===== config.mk =====
export PLATFORM = ihp-sg13g2
export DESIGN_NAME = tile_board_writer
export DESIGN_NICKNAME = d
export VERILOG_FILES = /design/src/rtl/block_killer_pkg.sv /design/src/rtl/lfsr8_rand.sv /design/src/rtl/tile_board_writer.sv
export SDC_FILE = /design/constraint.sdc
export NUM_CORES = 1
export LEC_CHECK = 0
export BUFFER_PORTS_ARGS = -buffer_cell sg13g2_buf_4
export CAP_MARGIN = 20
export CORE_ASPECT_RATIO = 1.2
export CORE_MARGIN = 35
export CORE_UTILIZATION = 50
export DETAILED_ROUTE_END_ITERATION = 10
export GPL_TIMING_DRIVEN = 0
export PLACE_DENSITY = 0.77
export SLEW_MARGIN = 20
export SYNTH_ARGS = -nofsm -noshare
export SYNTH_HDL_FRONTEND = slang
export SYNTH_SLANG_ARGS = --single-unit

===== constraint.sdc =====
create_clock -name CLK_50M -period 3.3 [get_ports CLK_50M]
set_input_delay 0.33 -clock CLK_50M [delete_from_list [all_inputs] [get_ports CLK_50M]]
set_output_delay 0.33 -clock CLK_50M [all_outputs]
set_load 0.02 [all_outputs]

===== src/rtl/block_killer_pkg.sv =====
// Shared constants, state encoding and board indexing for the tile game engine.
package block_killer_pkg;

    localparam logic [2:0] COLOR_RED   = 3'b100;
    localparam logic [2:0] COLOR_GREEN = 3'b010;
    localparam logic [2:0] COLOR_BLUE  = 3'b001;

    localparam int CELL_W = 3;
    localparam int ROWS   = 8;
    localparam int COLS   = 4;
    localparam int COL_W  = CELL_W * ROWS;

    typedef enum logic [1:0] {
        IDLE = 2'd0,
        RUN  = 2'd1,
        OVER = 2'd2
    } state_t;

    // LSB index of a cell in the flattened board; column n occupies [n*COL_W +: COL_W],
    // row 0 is the top cell at the MSB end of the column.
    function automatic int cell_at(input int col, input int row);
        return col * COL_W + (ROWS - 1 - row) * CELL_W;
    endfunction

endpackage


===== src/rtl/lfsr8_rand.sv =====
// 8-bit Fibonacci LFSR (x^8+x^6+x^5+x^4+1) exposing its low bits as a random pick.
module lfsr8_rand #(
    parameter logic [7:0] SEED  = 8'hA5,
    parameter int         OUT_W = 2
) (
    input  logic             clk,
    input  logic             rst_n,
    input  logic             en,
    output logic [OUT_W-1:0] rand_bits
);

    logic [7:0] q;

    always_ff @(posedge clk or negedge rst_n) begin
        if (!rst_n) begin
            q <= SEED;
        end else if (en) begin
            q <= {q[6:0], q[7] ^ q[5] ^ q[4] ^ q[3]};
        end
    end

    assign rand_bits = q[OUT_W-1:0];

endmodule


===== src/rtl/tile_board_writer.sv =====
// Tile game engine: scrolls the board, inserts random tiles, clears hits, scores.
// Optional `BLOCK_SPEEDUP_EN shortens the scroll period as the score climbs.
module tile_board_writer
    import block_killer_pkg::*;
#(
    parameter int         TICK_CYCLES = 25_000_000,
    parameter logic [2:0] TILE_COLOR  = COLOR_BLUE,
    parameter logic [7:0] LFSR_SEED   = 8'hA5,
    parameter int         MIN_TICK    = 6_250_000
) (
    input  logic        CLK_50M,
    input  logic        RST_N,
    input  logic        start,
    input  logic [3:0]  key_hit,
    output logic [23:0] column_0,
    output logic [23:0] column_1,
    output logic [23:0] column_2,
    output logic [23:0] column_3,
    output logic [7:0]  score,
    output logic        game_over,
    output logic        playing
);

    localparam logic [31:0] PERIOD_INIT  = 32'(TICK_CYCLES);
    localparam logic [31:0] PERIOD_FLOOR = (32'(MIN_TICK) < PERIOD_INIT) ? 32'(MIN_TICK) : PERIOD_INIT;

    state_t                   state, state_next;
    logic [31:0]              tick_cnt, cnt_next;
    logic [31:0]              period;
    logic [COLS*COL_W-1:0]    board, board_next, board_hit;
    logic [7:0]               score_next, score_hit;
    logic [1:0]               lfsr_pick;
    logic                     key_onehot, wrong_key, bottom_full, tick;

    lfsr8_rand #(
        .SEED  (LFSR_SEED),
        .OUT_W (2)
    ) u_lfsr (
        .clk       (CLK_50M),
        .rst_n     (RST_N),
        .en        (1'b1),
        .rand_bits (lfsr_pick)
    );

`ifdef BLOCK_SPEEDUP_EN
    localparam logic [31:0] PERIOD_STEP = 32'(TICK_CYCLES / 16);
    logic [31:0] period_next;

    always_ff @(posedge CLK_50M or negedge RST_N) begin
        if (!RST_N) begin
            period <= PERIOD_INIT;
        end else begin
            period <= period_next;
        end
    end
`else
    // The floor can never bind here; the period stays at its initial value.
    assign period = (PERIOD_INIT > PERIOD_FLOOR) ? PERIOD_INIT : PERIOD_FLOOR;
`endif

    assign key_onehot = (key_hit != 4'd0) && ((key_hit & (key_hit - 4'd1)) == 4'd0);

    always_comb begin
        state_next  = state;
        cnt_next    = tick_cnt;
        board_next  = board;
        score_next  = score;
        board_hit   = board;
        score_hit   = score;
        wrong_key   = 1'b0;
        bottom_full = 1'b0;
        tick        = 1'b0;
`ifdef BLOCK_SPEEDUP_EN
        period_next = period;
`endif

        case (state)
            RUN: begin
                // >= keeps the tick reachable if the period shrinks below the running count.
                tick = (tick_cnt >= period - 32'd1);
                if (key_onehot) begin
                    for (int n = 0; n < COLS; n++) begin
                        if (key_hit[n]) begin
                            if (board[cell_at(n, ROWS-1) +: CELL_W] != 3'b000) begin
                                board_hit[cell_at(n, ROWS-1) +: CELL_W] = 3'b000;
                                if (score != 8'hFF) begin
                                    score_hit = score + 8'd1;
                                end
                            end else begin
                                wrong_key = 1'b1;
                            end
                        end
                    end
                end
                for (int n = 0; n < COLS; n++) begin
                    if (board_hit[cell_at(n, ROWS-1) +: CELL_W] != 3'b000) begin
                        bottom_full = 1'b1;
                    end
                end

                if (wrong_key) begin
                    state_next = OVER;
                    cnt_next   = '0;
                end else begin
                    board_next = board_hit;
                    score_next = score_hit;
`ifdef BLOCK_SPEEDUP_EN
                    if (score_hit != score && score_hit[2:0] == 3'b000) begin
                        period_next = (period < PERIOD_FLOOR + PERIOD_STEP) ? PERIOD_FLOOR
                                                                             : period - PERIOD_STEP;
                    end
`endif
                    if (!tick) begin
                        cnt_next = tick_cnt + 32'd1;
                    end else begin
                        cnt_next = '0;
                        if (bottom_full) begin
                            state_next = OVER;
                        end else begin
                            for (int n = 0; n < COLS; n++) begin
                                board_next[n*COL_W +: COL_W] =
                                    {(lfsr_pick == 2'(n)) ? TILE_COLOR : 3'b000,
                                     board_hit[n*COL_W + CELL_W +: COL_W - CELL_W]};
                            end
                        end
                    end
                end
            end
            default: begin
                cnt_next = '0;
            end
        endcase

        if (start) begin
            state_next = RUN;
            cnt_next   = '0;
            board_next = '0;
            score_next = '0;
`ifdef BLOCK_SPEEDUP_EN
            period_next = PERIOD_INIT;
`endif
        end
    end

    always_ff @(posedge CLK_50M or negedge RST_N) begin
        if (!RST_N) begin
            state     <= IDLE;
            tick_cnt  <= '0;
            board     <= '0;
            score     <= '0;
            game_over <= 1'b0;
            playing   <= 1'b0;
        end else begin
            state     <= state_next;
            tick_cnt  <= cnt_next;
            board     <= board_next;
            score     <= score_next;
            game_over <= (state_next == OVER);
            playing   <= (state_next == RUN);
        end
    end

    assign column_0 = board[0*COL_W +: COL_W];
    assign column_1 = board[1*COL_W +: COL_W];
    assign column_2 = board[2*COL_W +: COL_W];
    assign column_3 = board[3*COL_W +: COL_W];

endmodule


Yosys cells after proc, flatten, opt, wreduce, memory -nomap -nowiden:

Index checks and enable logic that the tools add are counted.
W data, S select, Z words.

* output and inout port bits: 106
* input bits: 7
* register bits after elaboration: 148
* word-level logic and storage cells: 108

* $add $sub $neg: 3
* equal/unequal tests: 9
* bitwise gates (word level): 4
* muxes and demuxes: 65
* order comparisons: 1
* reductions and logical operators: 18

Operators with widths (number)
* $mux W96: 5
* $mux W32: 4
* $mux W8: 16
* $mux W3: 16
* $add A32 B1 Y32 const B: 1
* $ge A32 B25 Y1 const B: 1
* $reduce_bool A3 Y1: 8
* $mux W1: 19
* $mux W2: 5
* $add A8 B1 Y8 const B: 1
* $ne A8 B8 Y1 const B: 1
* $eq A2 B1 Y1 const B: 3
* $eq A2 B2 Y1 const B: 3
* $reduce_bool A2 Y1: 3
* $and A4 B4 Y4: 1
* $logic_not A4 Y1: 1
* $ne A2 B2 Y1 const B: 2
* $reduce_and A4 Y1: 1
* $reduce_bool A4 Y1: 1
* $sub A4 B1 Y4 const B: 1
* $reduce_and A3 Y1: 1
* $xor A1 B1 Y1: 3
* $logic_not A2 Y1: 1
* $reduce_and A2 Y1: 1
* $logic_and A1 B1 Y1: 1

Depth between registers and ports, before layout:

Gate-level depths: netlist of run 1.

* depth in word-level cells: 18
* mapped depth: 9
* mapped depth without buffers: 6

By module:

Synthesis of run 1 repeated with hierarchy kept, for this count alone.

* cells, all modules: 440
* area total of the unflattened synthesis: 7711.1 µm²

By module, submodules not included
* tile_board_writer: cells an instance 412, sequential area each 3772.1 µm², times used 1, area each 7096.0 µm²
* lfsr8_rand: cells an instance 28, sequential area each 391.9 µm², times used 1, area each 615.1 µm²

Least setup slack after synthesis of run 1:

OpenSTA, ideal clock, no wires.

* path type: input-to-reg
* start: in key_hit[3]
* end: reg board[60]
* stages on the path: 8
* data required time: 3178 ps
* setup slack: 1897 ps
* path buffers: 2
* setup time: 122 ps
* arrival: 1281 ps
* cells stage by stage: xnor2_1 -> or3_1 -> a22oi_1 -> nor2_2 -> nand3_1 -> buf_4 -> buf_8 -> mux2_1

* word-level cells in the longest chain between the ends: 14
* elaborated cells on any way between the ends: 29
* those cells by class: 1 x add/sub; 2 x eq/ne; 17 x mux; 1 x bitwise; 8 x reduce/logical

RTL lines
* from (decl): line tile_board_writer.sv:14 `input logic [3:0] key_hit,`
* $sub A4 B1 Y4: line tile_board_writer.sv:61 `assign key_onehot = (key_hit != 4'd0) && ((key_hit & (key_hit - 4'd1)) == 4'd0);`
* $and A4 B4 Y4: line tile_board_writer.sv:61
* $logic_not A4 Y1: line tile_board_writer.sv:61
* $logic_and A1 B1 Y1: line tile_board_writer.sv:61
* $mux W3: line tile_board_writer.sv:81 `if (key_onehot) begin`
* $mux W3: line tile_board_writer.sv:77 `case (state)`
* $reduce_bool A3 Y1: line tile_board_writer.sv:96 `if (board_hit[cell_at(n, ROWS-1) +: CELL_W] != 3'b000) begin`
* $mux W1 (4 in a row): line tile_board_writer.sv:96
* $mux W1: line tile_board_writer.sv:77
* $ne A2 B2 Y1 (no line)
* $reduce_and A4 Y1 (no line) *
* to (signal assigned): line tile_board_writer.sv:156 `board <= board_next;`
* to (decl): line tile_board_writer.sv:30 `logic [COLS*COL_W-1:0] board, board_next, board_hit;`

Every way passes the cells marked *; elsewhere a longest branch is shown, timed or not. The select of a mux whose other input is x is not followed.
A chain may end at the register's enable or synchronous reset.

Worst setup path in the final report of run 1:

* start: reg board[48]
* end: reg board[66]

* word-level cells in the longest chain between the ends: 11
* elaborated cells on any way between the ends: 18
* those cells by class: 2 x eq/ne; 13 x mux; 3 x reduce/logical

RTL lines
* $reduce_bool A3 Y1: line tile_board_writer.sv:84 `if (board[cell_at(n, ROWS-1) +: CELL_W] != 3'b000) begin`
* $mux W3: line tile_board_writer.sv:84
* $mux W3: line tile_board_writer.sv:83 `if (key_hit[n]) begin`
* $mux W3: line tile_board_writer.sv:81
* $mux W3: line tile_board_writer.sv:77
* $reduce_bool A3 Y1: line tile_board_writer.sv:96
* $mux W1 (2 in a row): line tile_board_writer.sv:96
* $mux W1: line tile_board_writer.sv:77
* $ne A2 B2 Y1 (no line)
* $reduce_and A4 Y1 (no line) *

Marked as above.

==> impl_metrics.env, run 1 <==
export IMPL_status="finished with violations"
export IMPL_violations="max-fanout violations"
export IMPL_regArea_um2=4160
export IMPL_gp_congestion=0.585
export IMPL_synth_distinct_cells=32
export IMPL_slew_headroom_pct=83.4
export IMPL_syn_inst=442
export IMPL_synth_top_cell_by_area="dfrbpq_1"
export IMPL_setup_viol=0
export IMPL_worstPathRequired_ns=3.52
export IMPL_numClockSinks=85
export IMPL_synth_top_cell_area_share_pct=53.9
export IMPL_area_growth_pct=24.3
export IMPL_final_hold_viol_count=0
export IMPL_grt_busiest_layer="Metal2"
export IMPL_crit_fanout=8
export IMPL_syn_area_per_cell_um2=17.5
export IMPL_ant_nets=0
export IMPL_dp_hpwl_um=13800
export IMPL_grt_ovfl_total=0
export IMPL_drv_cap=0
export IMPL_hp_start="u_lfsr.q[3]"
export IMPL_grt_use_metal4_pct=0
export IMPL_tapCellCount=0
export IMPL_p_leak_nw=401
export IMPL_track_usage_pct=5.95
export IMPL_slew_viol_final=0
export IMPL_worst_pin_slew_ns=0.416
export IMPL_finalCritPeriodShare_pct=55.8
export IMPL_setup_tns_ns=0
export IMPL_antenna_found_initial=0
export IMPL_drive_gt1_share_pct=13.4
export IMPL_dr_pass1_iters=5
export IMPL_cts_tree="built"
export IMPL_clkTransAtPathRegs_ns=0.04
export IMPL_cts_hold_buf=0
export IMPL_clock_latency_ns=0.34
export IMPL_crit_type="reg2reg"
export IMPL_io_buffers=56
export IMPL_metal3_usage_pct=9.26
export IMPL_power_mw=2.16
export IMPL_routed_wl_um=16900
export IMPL_post_cts_setup_buffers=0
export IMPL_synth_seq_area_share_pct=53.9
export IMPL_die_x_um=183
export IMPL_drc=0
export IMPL_multi_input_area_um2=2910
export IMPL_clock_path_buffers=2
export IMPL_crit_path_start="board[48]"
export IMPL_cts_resized=0
export IMPL_vias_per_cell=5.57
export IMPL_io_pins=113
export IMPL_ys_warnings_count=1
export IMPL_cp_start_kind="flip-flop"
export IMPL_fp_dieH_um=206
export IMPL_layout_nets=608
export IMPL_htreeDepth=4
export IMPL_grt_start_max_net_pins=17
export IMPL_powerDensity_nw_per_um2=225
export IMPL_fp_dieArea_um2=37800
export IMPL_first_global_vias=3409
export IMPL_synth_seq_cells=85
export IMPL_grt_first_pass_wirelength_um=25000
export IMPL_clock_fmax_mhz=543
export IMPL_rsz0062_at_grt="false"
export IMPL_critical_path_endpoint_type="flip-flop"
export IMPL_synth_cell_area_um2=7720
export IMPL_cts_inserted_buffers=17
export IMPL_num_rows=35
export IMPL_wire_per_inst_um=27.7
export IMPL_initial_core_util_pct=51.5
export IMPL_finClkSkew_ns=0.00411
export IMPL_n_fill_cell=725
export IMPL_vdd_drop_max_uv=1890
export IMPL_n_antenna_cell=0
export IMPL_core_um2=15000
export IMPL_cts_root_buf="buf_4"
export IMPL_synth_most_common_cell="dfrbpq_1"
export IMPL_gr_usage_metal2_pct=15.2
export IMPL_drv_fanout=1
export IMPL_critPathArrivalTime_ns=2.06
export IMPL_first_iter_violations=186
export IMPL_holdCritPathClass="reg2reg"
export IMPL_r2r_start="board[48]"
export IMPL_synth_area_top_cells="dfrbpq_1, buf_1, mux2_1, nor2b_1, nor2_1"
export IMPL_vias=3397
export IMPL_synth_flop_cell="dfrbpq_1"
export IMPL_synthTopCellsByCount="dfrbpq_1, buf_1, nor2_1"
export IMPL_period_minus_slack_ns=1.84
==> cell families after synthesis <==
group                  count (synthesis)  share of synthesized area [%]
XOR/XNOR                              27                           5.08
other                                  1                         0.0940
multiplexers                          24                           5.64
buffers and inverters                 86                           8.30
AO/OA/AOI/OAI                         47                           6.46
flip-flops                            85                           53.9
AND/OR/NAND/NOR                      172                           20.5
==> per-stage QoR <==
step	hold slack (ns)	instance area (um2)	cells	util, %	setup WS (ns)
floorplan	0.201	8120	497	-	1.90
global placement	0.207	8930	553	59.6	1.64
detailed placement	0.211	9140	582	61.0	1.35
CTS	0.227	9590	610	64.0	1.46
global route	0.232	9590	610	64.0	1.29
finish	0.221	9590	610	64.0	1.46
==> metal layers <==
| metal | routed length (um) | up-vias | share of wire (%) |
|---|---|---|---|
| Metal1 | - | 1776 | - |
| Metal2 | 9230 | 1545 | 55 |
| Metal3 | 7280 | 74 | 43 |
| Metal4 | 363 | 2 | 2.2 |
| Metal5 | 7 | - | 0.041 |
==> path summary, 6_finish.rpt <==
kind	to	slack (ns)	depth (start not counted)
worst max-delay path	board[66]	1.46	9
worst min-delay path	u_lfsr.q[4]	0.22	0
worst max register to register	board[66]	1.46	9
worst min register to register	u_lfsr.q[4]	0.22	0
max in group asynchronous	board[33]	2.40	4
min in group asynchronous	board[9]	0.57	3
==> registers in the layout, indices dropped and copies added, names as in the netlist <==
signal	cells
u_lfsr.q	8
score	8
board	40
playing	1
tick_cnt	25
game_over	1
state	2
==> critical path, cell delays in order (launching register included) <==
cell,delay (ns)
dfrbpq_1,0.22
nor3_1,0.21
a22oi_1,0.16
a22oi_1,0.25
nor2_2,0.16
nand3_1,0.08
buf_4,0.14
buf_8,0.09
buf_1,0.20
mux2_1,0.22
==> cell type report <==
class | count | share of cell area, %
tie cells | 56 | 4.24
flip-flops and latches | 85 | 43.4
inverters | 16 | 0.908
repair buffers | 85 | 10.7
clock inverters | 11 | 0.624
multi-input cells | 270 | 30.3
plain buffers | 70 | 5.77
clock buffers | 17 | 4.08
==> where the power goes <==
part / switching [mW] / internal [mW]
sequential: 0.00467 / 1.39
combinational: 0.0854 / 0.0348
clock: 0.267 / 0.375
total: 0.357 / 1.80
==> cell usage in the layout (no fill, tap or decap), types with 9 or more instances in the layout <==
cell / netlist / routed
nand2_1: 19 / 19
nor2b_1: 33 / 33
a21oi_1: 13 / 13
o21ai_1: 11 / 11
inv_1: 16 / 27
buf_1: 64 / 93
nand4_1: 9 / 9
a21o_1: 11 / 11
nand3_1: 13 / 13
xor2_1: 12 / 12
xnor2_1: 15 / 15
dfrbpq_1: 85 / 85
buf_4: 1 / 58
mux2_1: 24 / 24
a22oi_1: 9 / 9
nor2_1: 41 / 41
and4_1: 9 / 9
tielo: 1 / 56
and2_1: 17 / 17
buf_8: 2 / 18
(Power assumes the default switching activity.)
==> run 2: changes to the inputs <==
==> constraint.sdc (replaced) <==
create_clock -name CLK_50M -period 1.8 [get_ports CLK_50M]
set_input_delay 0.18 -clock CLK_50M [delete_from_list [all_inputs] [get_ports CLK_50M]]
set_output_delay 0.18 -clock CLK_50M [all_outputs]
set_load 0.02 [all_outputs]
==> impl_metrics.env, run 2 (synthesis gave the netlist of run 1 again) <==
export IMPL_core_um2=15000
export IMPL_num_rows=35
export IMPL_vias=3419
export IMPL_clock_latency_ns=0.33
export IMPL_r2r_end="tick_cnt[14]"
export IMPL_area_growth_pct=24.8
export IMPL_violations="max-fanout violations"
export IMPL_gp_congestion=0.585
export IMPL_ant_nets=0
export IMPL_fp_dieH_um=206
export IMPL_first_iter_violations=184
export IMPL_path_delay_family="buffers and inverters"
export IMPL_grt_start_max_net_pins=17
export IMPL_setup_slack_ns=0.164
export IMPL_crit_type="reg2reg"
export IMPL_clock_fmax_mhz=611
export IMPL_setup_tns_ns=0
export IMPL_htreeDepth=4
export IMPL_finClkSkew_ns=0.00340
export IMPL_crit_fanout=8
export IMPL_endpoint="tick_cnt[14]"
export IMPL_dr_pass1_iters=4
export IMPL_drv_fanout=1
export IMPL_rsz0062_at_grt="false"
export IMPL_first_global_vias=3429
export IMPL_regMostFlops="board"
export IMPL_wire_per_inst_um=27.6
export IMPL_layout_cells_non_filler=613
export IMPL_drv_cap=0
export IMPL_r2r_slack_ns=0.16
export IMPL_clkTransAtPathRegs_ns=0.03
export IMPL_n_fill_cell=719
export IMPL_n_antenna_cell=0
export IMPL_crit_buf_inv=4
export IMPL_track_usage_pct=5.96
export IMPL_worst_pin_slew_ns=0.410
export IMPL_dp_cells=582
export IMPL_final_hold_viol_count=0
export IMPL_cts_root_buf="buf_4"
export IMPL_drc=0
export IMPL_final_cell_mix="buf_1, dfrbpq_1, buf_4, tielo, nor2_1"
export IMPL_grt_first_pass_wirelength_um=25000
export IMPL_largest_register_ffs=40
export IMPL_critical_path_endpoint_type="flip-flop"
export IMPL_final_core_util_pct=64.3
export IMPL_ff2ff_path_depth=10
export IMPL_status="finished with violations"
export IMPL_numClockSinks=85
export IMPL_powerDensity_nw_per_um2=411
export IMPL_initial_core_util_pct=51.5
export IMPL_vdd_drop_max_uv=4500
export IMPL_dp_hpwl_um=13800
export IMPL_worstPathRequired_ns=2.01
export IMPL_die_x_um=183
export IMPL_holdCritPathClass="in2reg"
export IMPL_slew_headroom_pct=83.7
export IMPL_cp_start_kind="flip-flop"
export IMPL_io_buffers=56
export IMPL_grt_ovfl_total=0
export IMPL_clock_path_buffers=2
export IMPL_r2r_start="board[24]"
export IMPL_final_common_cell="buf_1"
export IMPL_fp_dieArea_um2=37800
export IMPL_dp_slack_ns=-0.0201
export IMPL_drive_gt1_share_pct=14.0
export IMPL_cp_depth=10
export IMPL_critical_path_cell_chain="nor3_1, a22oi_1, a22oi_1, buf_1, nor2_1, nand2b_1, buf_2, buf_1, buf_1, nor2_1"
export IMPL_cts_tree="built"
export IMPL_p_leak_nw=400
export IMPL_cp_common_cell="buf_1"
export IMPL_setup_viol=0
export IMPL_antenna_found_initial=0
export IMPL_crit_path_start="board[24]"
export IMPL_period_minus_slack_ns=1.64
export IMPL_io_pins=113
export IMPL_cts_hold_buf=0
export IMPL_top_regs="board: 40 flops, tick_cnt: 25 flops"
export IMPL_critPathArrivalTime_ns=1.85
export IMPL_route_metal3_wl_um=7300
export IMPL_vias_per_cell=5.58
export IMPL_wl_metal2_um=9250
export IMPL_placed_area_um2=9140
export IMPL_cp_slowest_cell="dfrbpq_1"
export IMPL_final_area_um2=9630
export IMPL_layout_nets=611
export IMPL_tapCellCount=0
export IMPL_metal4WireLength_um=382
export IMPL_slew_viol_final=0
export IMPL_routed_wl_um=16900
export IMPL_finalCritPeriodShare_pct=90.9
export IMPL_cts_inserted_buffers=17
export IMPL_slowest_delay_ns=0.23
[run 2: cell count changes in the layout (fill, tap and decap cells not counted), sizes merged]
cell and change:
buf +3
[run 2: how the worst min path moves through the flow]
stage,startpoint,endpoint,cells past startpoint
floorplan,u_lfsr.q[3],u_lfsr.q[4],0
global placement,u_lfsr.q[3],u_lfsr.q[4],0
detailed placement,u_lfsr.q[3],u_lfsr.q[4],0
CTS,start,game_over,4
global route,start,game_over,4
finish,start,game_over,4
[run 2: report_power, final]
group | total [mW] | internal, mW | switching (mW)
clock | 1.18 | 0.688 | 0.490
sequential | 2.56 | 2.55 | 0.00851
combinational | 0.221 | 0.0644 | 0.156
total | 3.96 | 3.30 | 0.655
[run 2: routing by layer]
| layer | global-route usage, % | vias to the layer above | part of all wire, % |
|---|---|---|---|
| Metal1 | - | 1783 | - |
| Metal2 | 15.2 | 1553 | 55 |
| Metal3 | 9.31 | 80 | 43 |
| Metal4 | 0 | 3 | 2.3 |
| Metal5 | 0 | - | 0.089 |
[run 2: stage by stage]
step | total power [mW] | hold WS (ns)
3_5_place_dp | 2.79 | 0.211
2_1_floorplan | 2.71 | 0.201
6_report | 3.96 | 0.122
3_3_place_gp | 2.77 | 0.207
4_1_cts | 3.96 | 0.108
5_1_grt | 4.07 | 0.114
[run 2: cell type report]
type                       count  area [um2]  area share (%)
buffer                        70         553            5.74
clock buffer                  17         392            4.07
clock inverter                11        59.9           0.621
inverter                      16        87.1           0.904
multi-input combinational    270        2920            30.3
sequential                    85        4160            43.2
tie                           56         406            4.22
timing repair buffer          88        1050            10.9
[run 2: worst register-to-register path: stages, from the launching register on]
cell      delay [ns]
dfrbpq_1        0.23
nor3_1          0.09
a22oi_1         0.16
a22oi_1         0.14
buf_1           0.14
nor2_1          0.22
nand2b_1        0.10
buf_2           0.11
buf_1           0.10
buf_1           0.15
nor2_1          0.08
[run 2: timing repair]
action,in CTS,in global routing
pin swaps,2,0
setup endpoints to repair,12,30
gates resized for setup,0,4
setup buffers,3,0
==> run 3: changes to the inputs <==
--- a/config.mk
+++ b/config.mk
@@ -12,7 +12,7 @@
 export CORE_UTILIZATION = 50
 export DETAILED_ROUTE_END_ITERATION = 10
 export GPL_TIMING_DRIVEN = 0
-export PLACE_DENSITY = 0.77
+export PLACE_DENSITY = 0.87
 export SLEW_MARGIN = 20
 export SYNTH_ARGS = -nofsm -noshare
 export SYNTH_HDL_FRONTEND = slang
==> impl_metrics.env, run 3 (synthesis gave the netlist of run 1 again) <==
export IMPL_grt_ovfl_total=0
export IMPL_final_hold_viol_count=0
export IMPL_drc=0
export IMPL_final_area_um2=9630
export IMPL_placed_area_um2=9140
export IMPL_routed_wl_um=17400
export IMPL_cts_inserted_buffers=17
export IMPL_clock_fmax_mhz=603
export IMPL_hp_start="start"
export IMPL_drv_fanout=1
export IMPL_status="finished with violations"
export IMPL_vias=3510
export IMPL_regArea_um2=4160
export IMPL_finClkSkew_ns=0.00401
export IMPL_ff2ff_path_depth=9
export IMPL_gp_congestion=0.583
export IMPL_dp_hpwl_um=14200
export IMPL_whs_path_depth=4
export IMPL_n_fill_cell=719
export IMPL_setup_tns_ns=0
export IMPL_critPathArrivalTime_ns=1.87
export IMPL_regMostFlops="board"
export IMPL_r2r_slack_ns=0.14
export IMPL_holdPathEnd="game_over"
export IMPL_n_antenna_cell=0
export IMPL_grt_start_max_net_pins=17
export IMPL_holdCritPathClass="in2reg"
export IMPL_ant_nets=0
export IMPL_top_regs="board: 40 flops, tick_cnt: 25 flops"
export IMPL_vias_per_cell=5.74
export IMPL_layout_cells_non_filler=611
export IMPL_worst_pin_slew_ns=0.436
export IMPL_grt_first_pass_wirelength_um=25600
export IMPL_cp_start_kind="flip-flop"
export IMPL_fp_dieArea_um2=37800
export IMPL_violations="max-fanout violations"
export IMPL_final_core_util_pct=64.2
export IMPL_clock_path_buffers=2
export IMPL_rsz0062_at_grt="false"
export IMPL_drv_cap=0
export IMPL_r2r_end="board[15]"
export IMPL_period_minus_slack_ns=1.66
export IMPL_largest_register_ffs=40
export IMPL_final_cell_mix="buf_1, dfrbpq_1, buf_4, tielo, nor2_1"
export IMPL_slew_headroom_pct=82.6
export IMPL_hold_ws_ns=0.135
export IMPL_power_mw=3.95
export IMPL_fp_dieH_um=206
export IMPL_setup_slack_ns=0.143
export IMPL_numClockSinks=85
export IMPL_multi_input_area_um2=2930
export IMPL_wire_per_inst_um=28.5
export IMPL_final_common_cell="buf_1"
export IMPL_area_growth_pct=24.7
export IMPL_core_um2=15000
export IMPL_critical_path_endpoint_type="flip-flop"
export IMPL_io_buffers=56
export IMPL_clock_latency_ns=0.33
export IMPL_p_leak_nw=400
export IMPL_tapCellCount=0
export IMPL_track_usage_pct=6.12
export IMPL_slew_viol_final=0
export IMPL_dr_pass1_iters=4
export IMPL_drive_gt1_share_pct=14.2
export IMPL_first_global_vias=3466
export IMPL_cts_tree="built"
export IMPL_initial_core_util_pct=51.5
export IMPL_wl_metal2_um=9380
export IMPL_cts_root_buf="buf_4"
export IMPL_setup_viol=0
export IMPL_first_iter_violations=190
export IMPL_dp_cells=581
export IMPL_clkTransAtPathRegs_ns=0.03
export IMPL_num_rows=35
export IMPL_io_pins=113
export IMPL_dp_slack_ns=-0.0386
export IMPL_worstPathRequired_ns=2.01
export IMPL_crit_fanout=8
export IMPL_metal4WireLength_um=507
export IMPL_route_metal3_wl_um=7530
export IMPL_htreeDepth=4
export IMPL_die_x_um=183
export IMPL_finalCritPeriodShare_pct=92.1
export IMPL_r2r_start="board[24]"
export IMPL_layout_nets=609
export IMPL_crit_type="reg2reg"
export IMPL_antenna_found_initial=0
export IMPL_powerDensity_nw_per_um2=410
export IMPL_vdd_drop_max_uv=7710
==> run 3: power by group <==
group | switching [mW] | internal (mW)
combinational | 0.157 | 0.0643
sequential | 0.00888 | 2.55
clock | 0.480 | 0.688
total | 0.646 | 3.30
==> run 3: final cells by class <==
class	instances	share of cell area [%]
sequential	85	43.2
clock inverter	11	0.622
inverter	16	0.904
tie	56	4.22
timing repair buffer	86	10.7
multi-input combinational	270	30.5
clock buffer	17	4.07
buffer	70	5.75
==> run 3: timing repair <==
item | CTS | global route
gates resized for setup | 0 | 5
setup buffers | 2 | 0
endpoints found under the setup margin | 14 | 26
gates cloned | 0 | 0
hold buffers | 0 | 0
pin swaps | 2 | 0
==> run 3: routing by layer <==
layer | vias up | global-route usage (%) | share of wire, %
Metal2 | 1630 | 15.6 | 54
Metal1 | 1776 | - | -
Metal5 | - | 0 | 0.023
Metal3 | 102 | 9.45 | 43
Metal4 | 2 | 0.0929 | 2.9
==> run 3: worst max-delay path: stages (launching register included) <==
cell,delay (ns)
dfrbpq_1,0.21
nor3_1,0.19
a22oi_1,0.15
a22oi_1,0.16
nor2_2,0.12
nand3_1,0.07
buf_4,0.14
buf_8,0.09
buf_1,0.20
mux2_1,0.21
==> run 3: worst max-delay path by stage <==
| stage | from | end | slack [ns] |
|---|---|---|---|
| after floorplan | tick_cnt[0] | tick_cnt[23] | 0.40 |
| after global placement | tick_cnt[0] | tick_cnt[23] | 0.23 |
| after detailed placement | board[1] | board[87] | -0.04 |
| after CTS | board[73] | board[87] | 0.07 |
| after global routing | tick_cnt[0] | tick_cnt[22] | 0.03 |
| final | board[24] | board[15] | 0.14 |
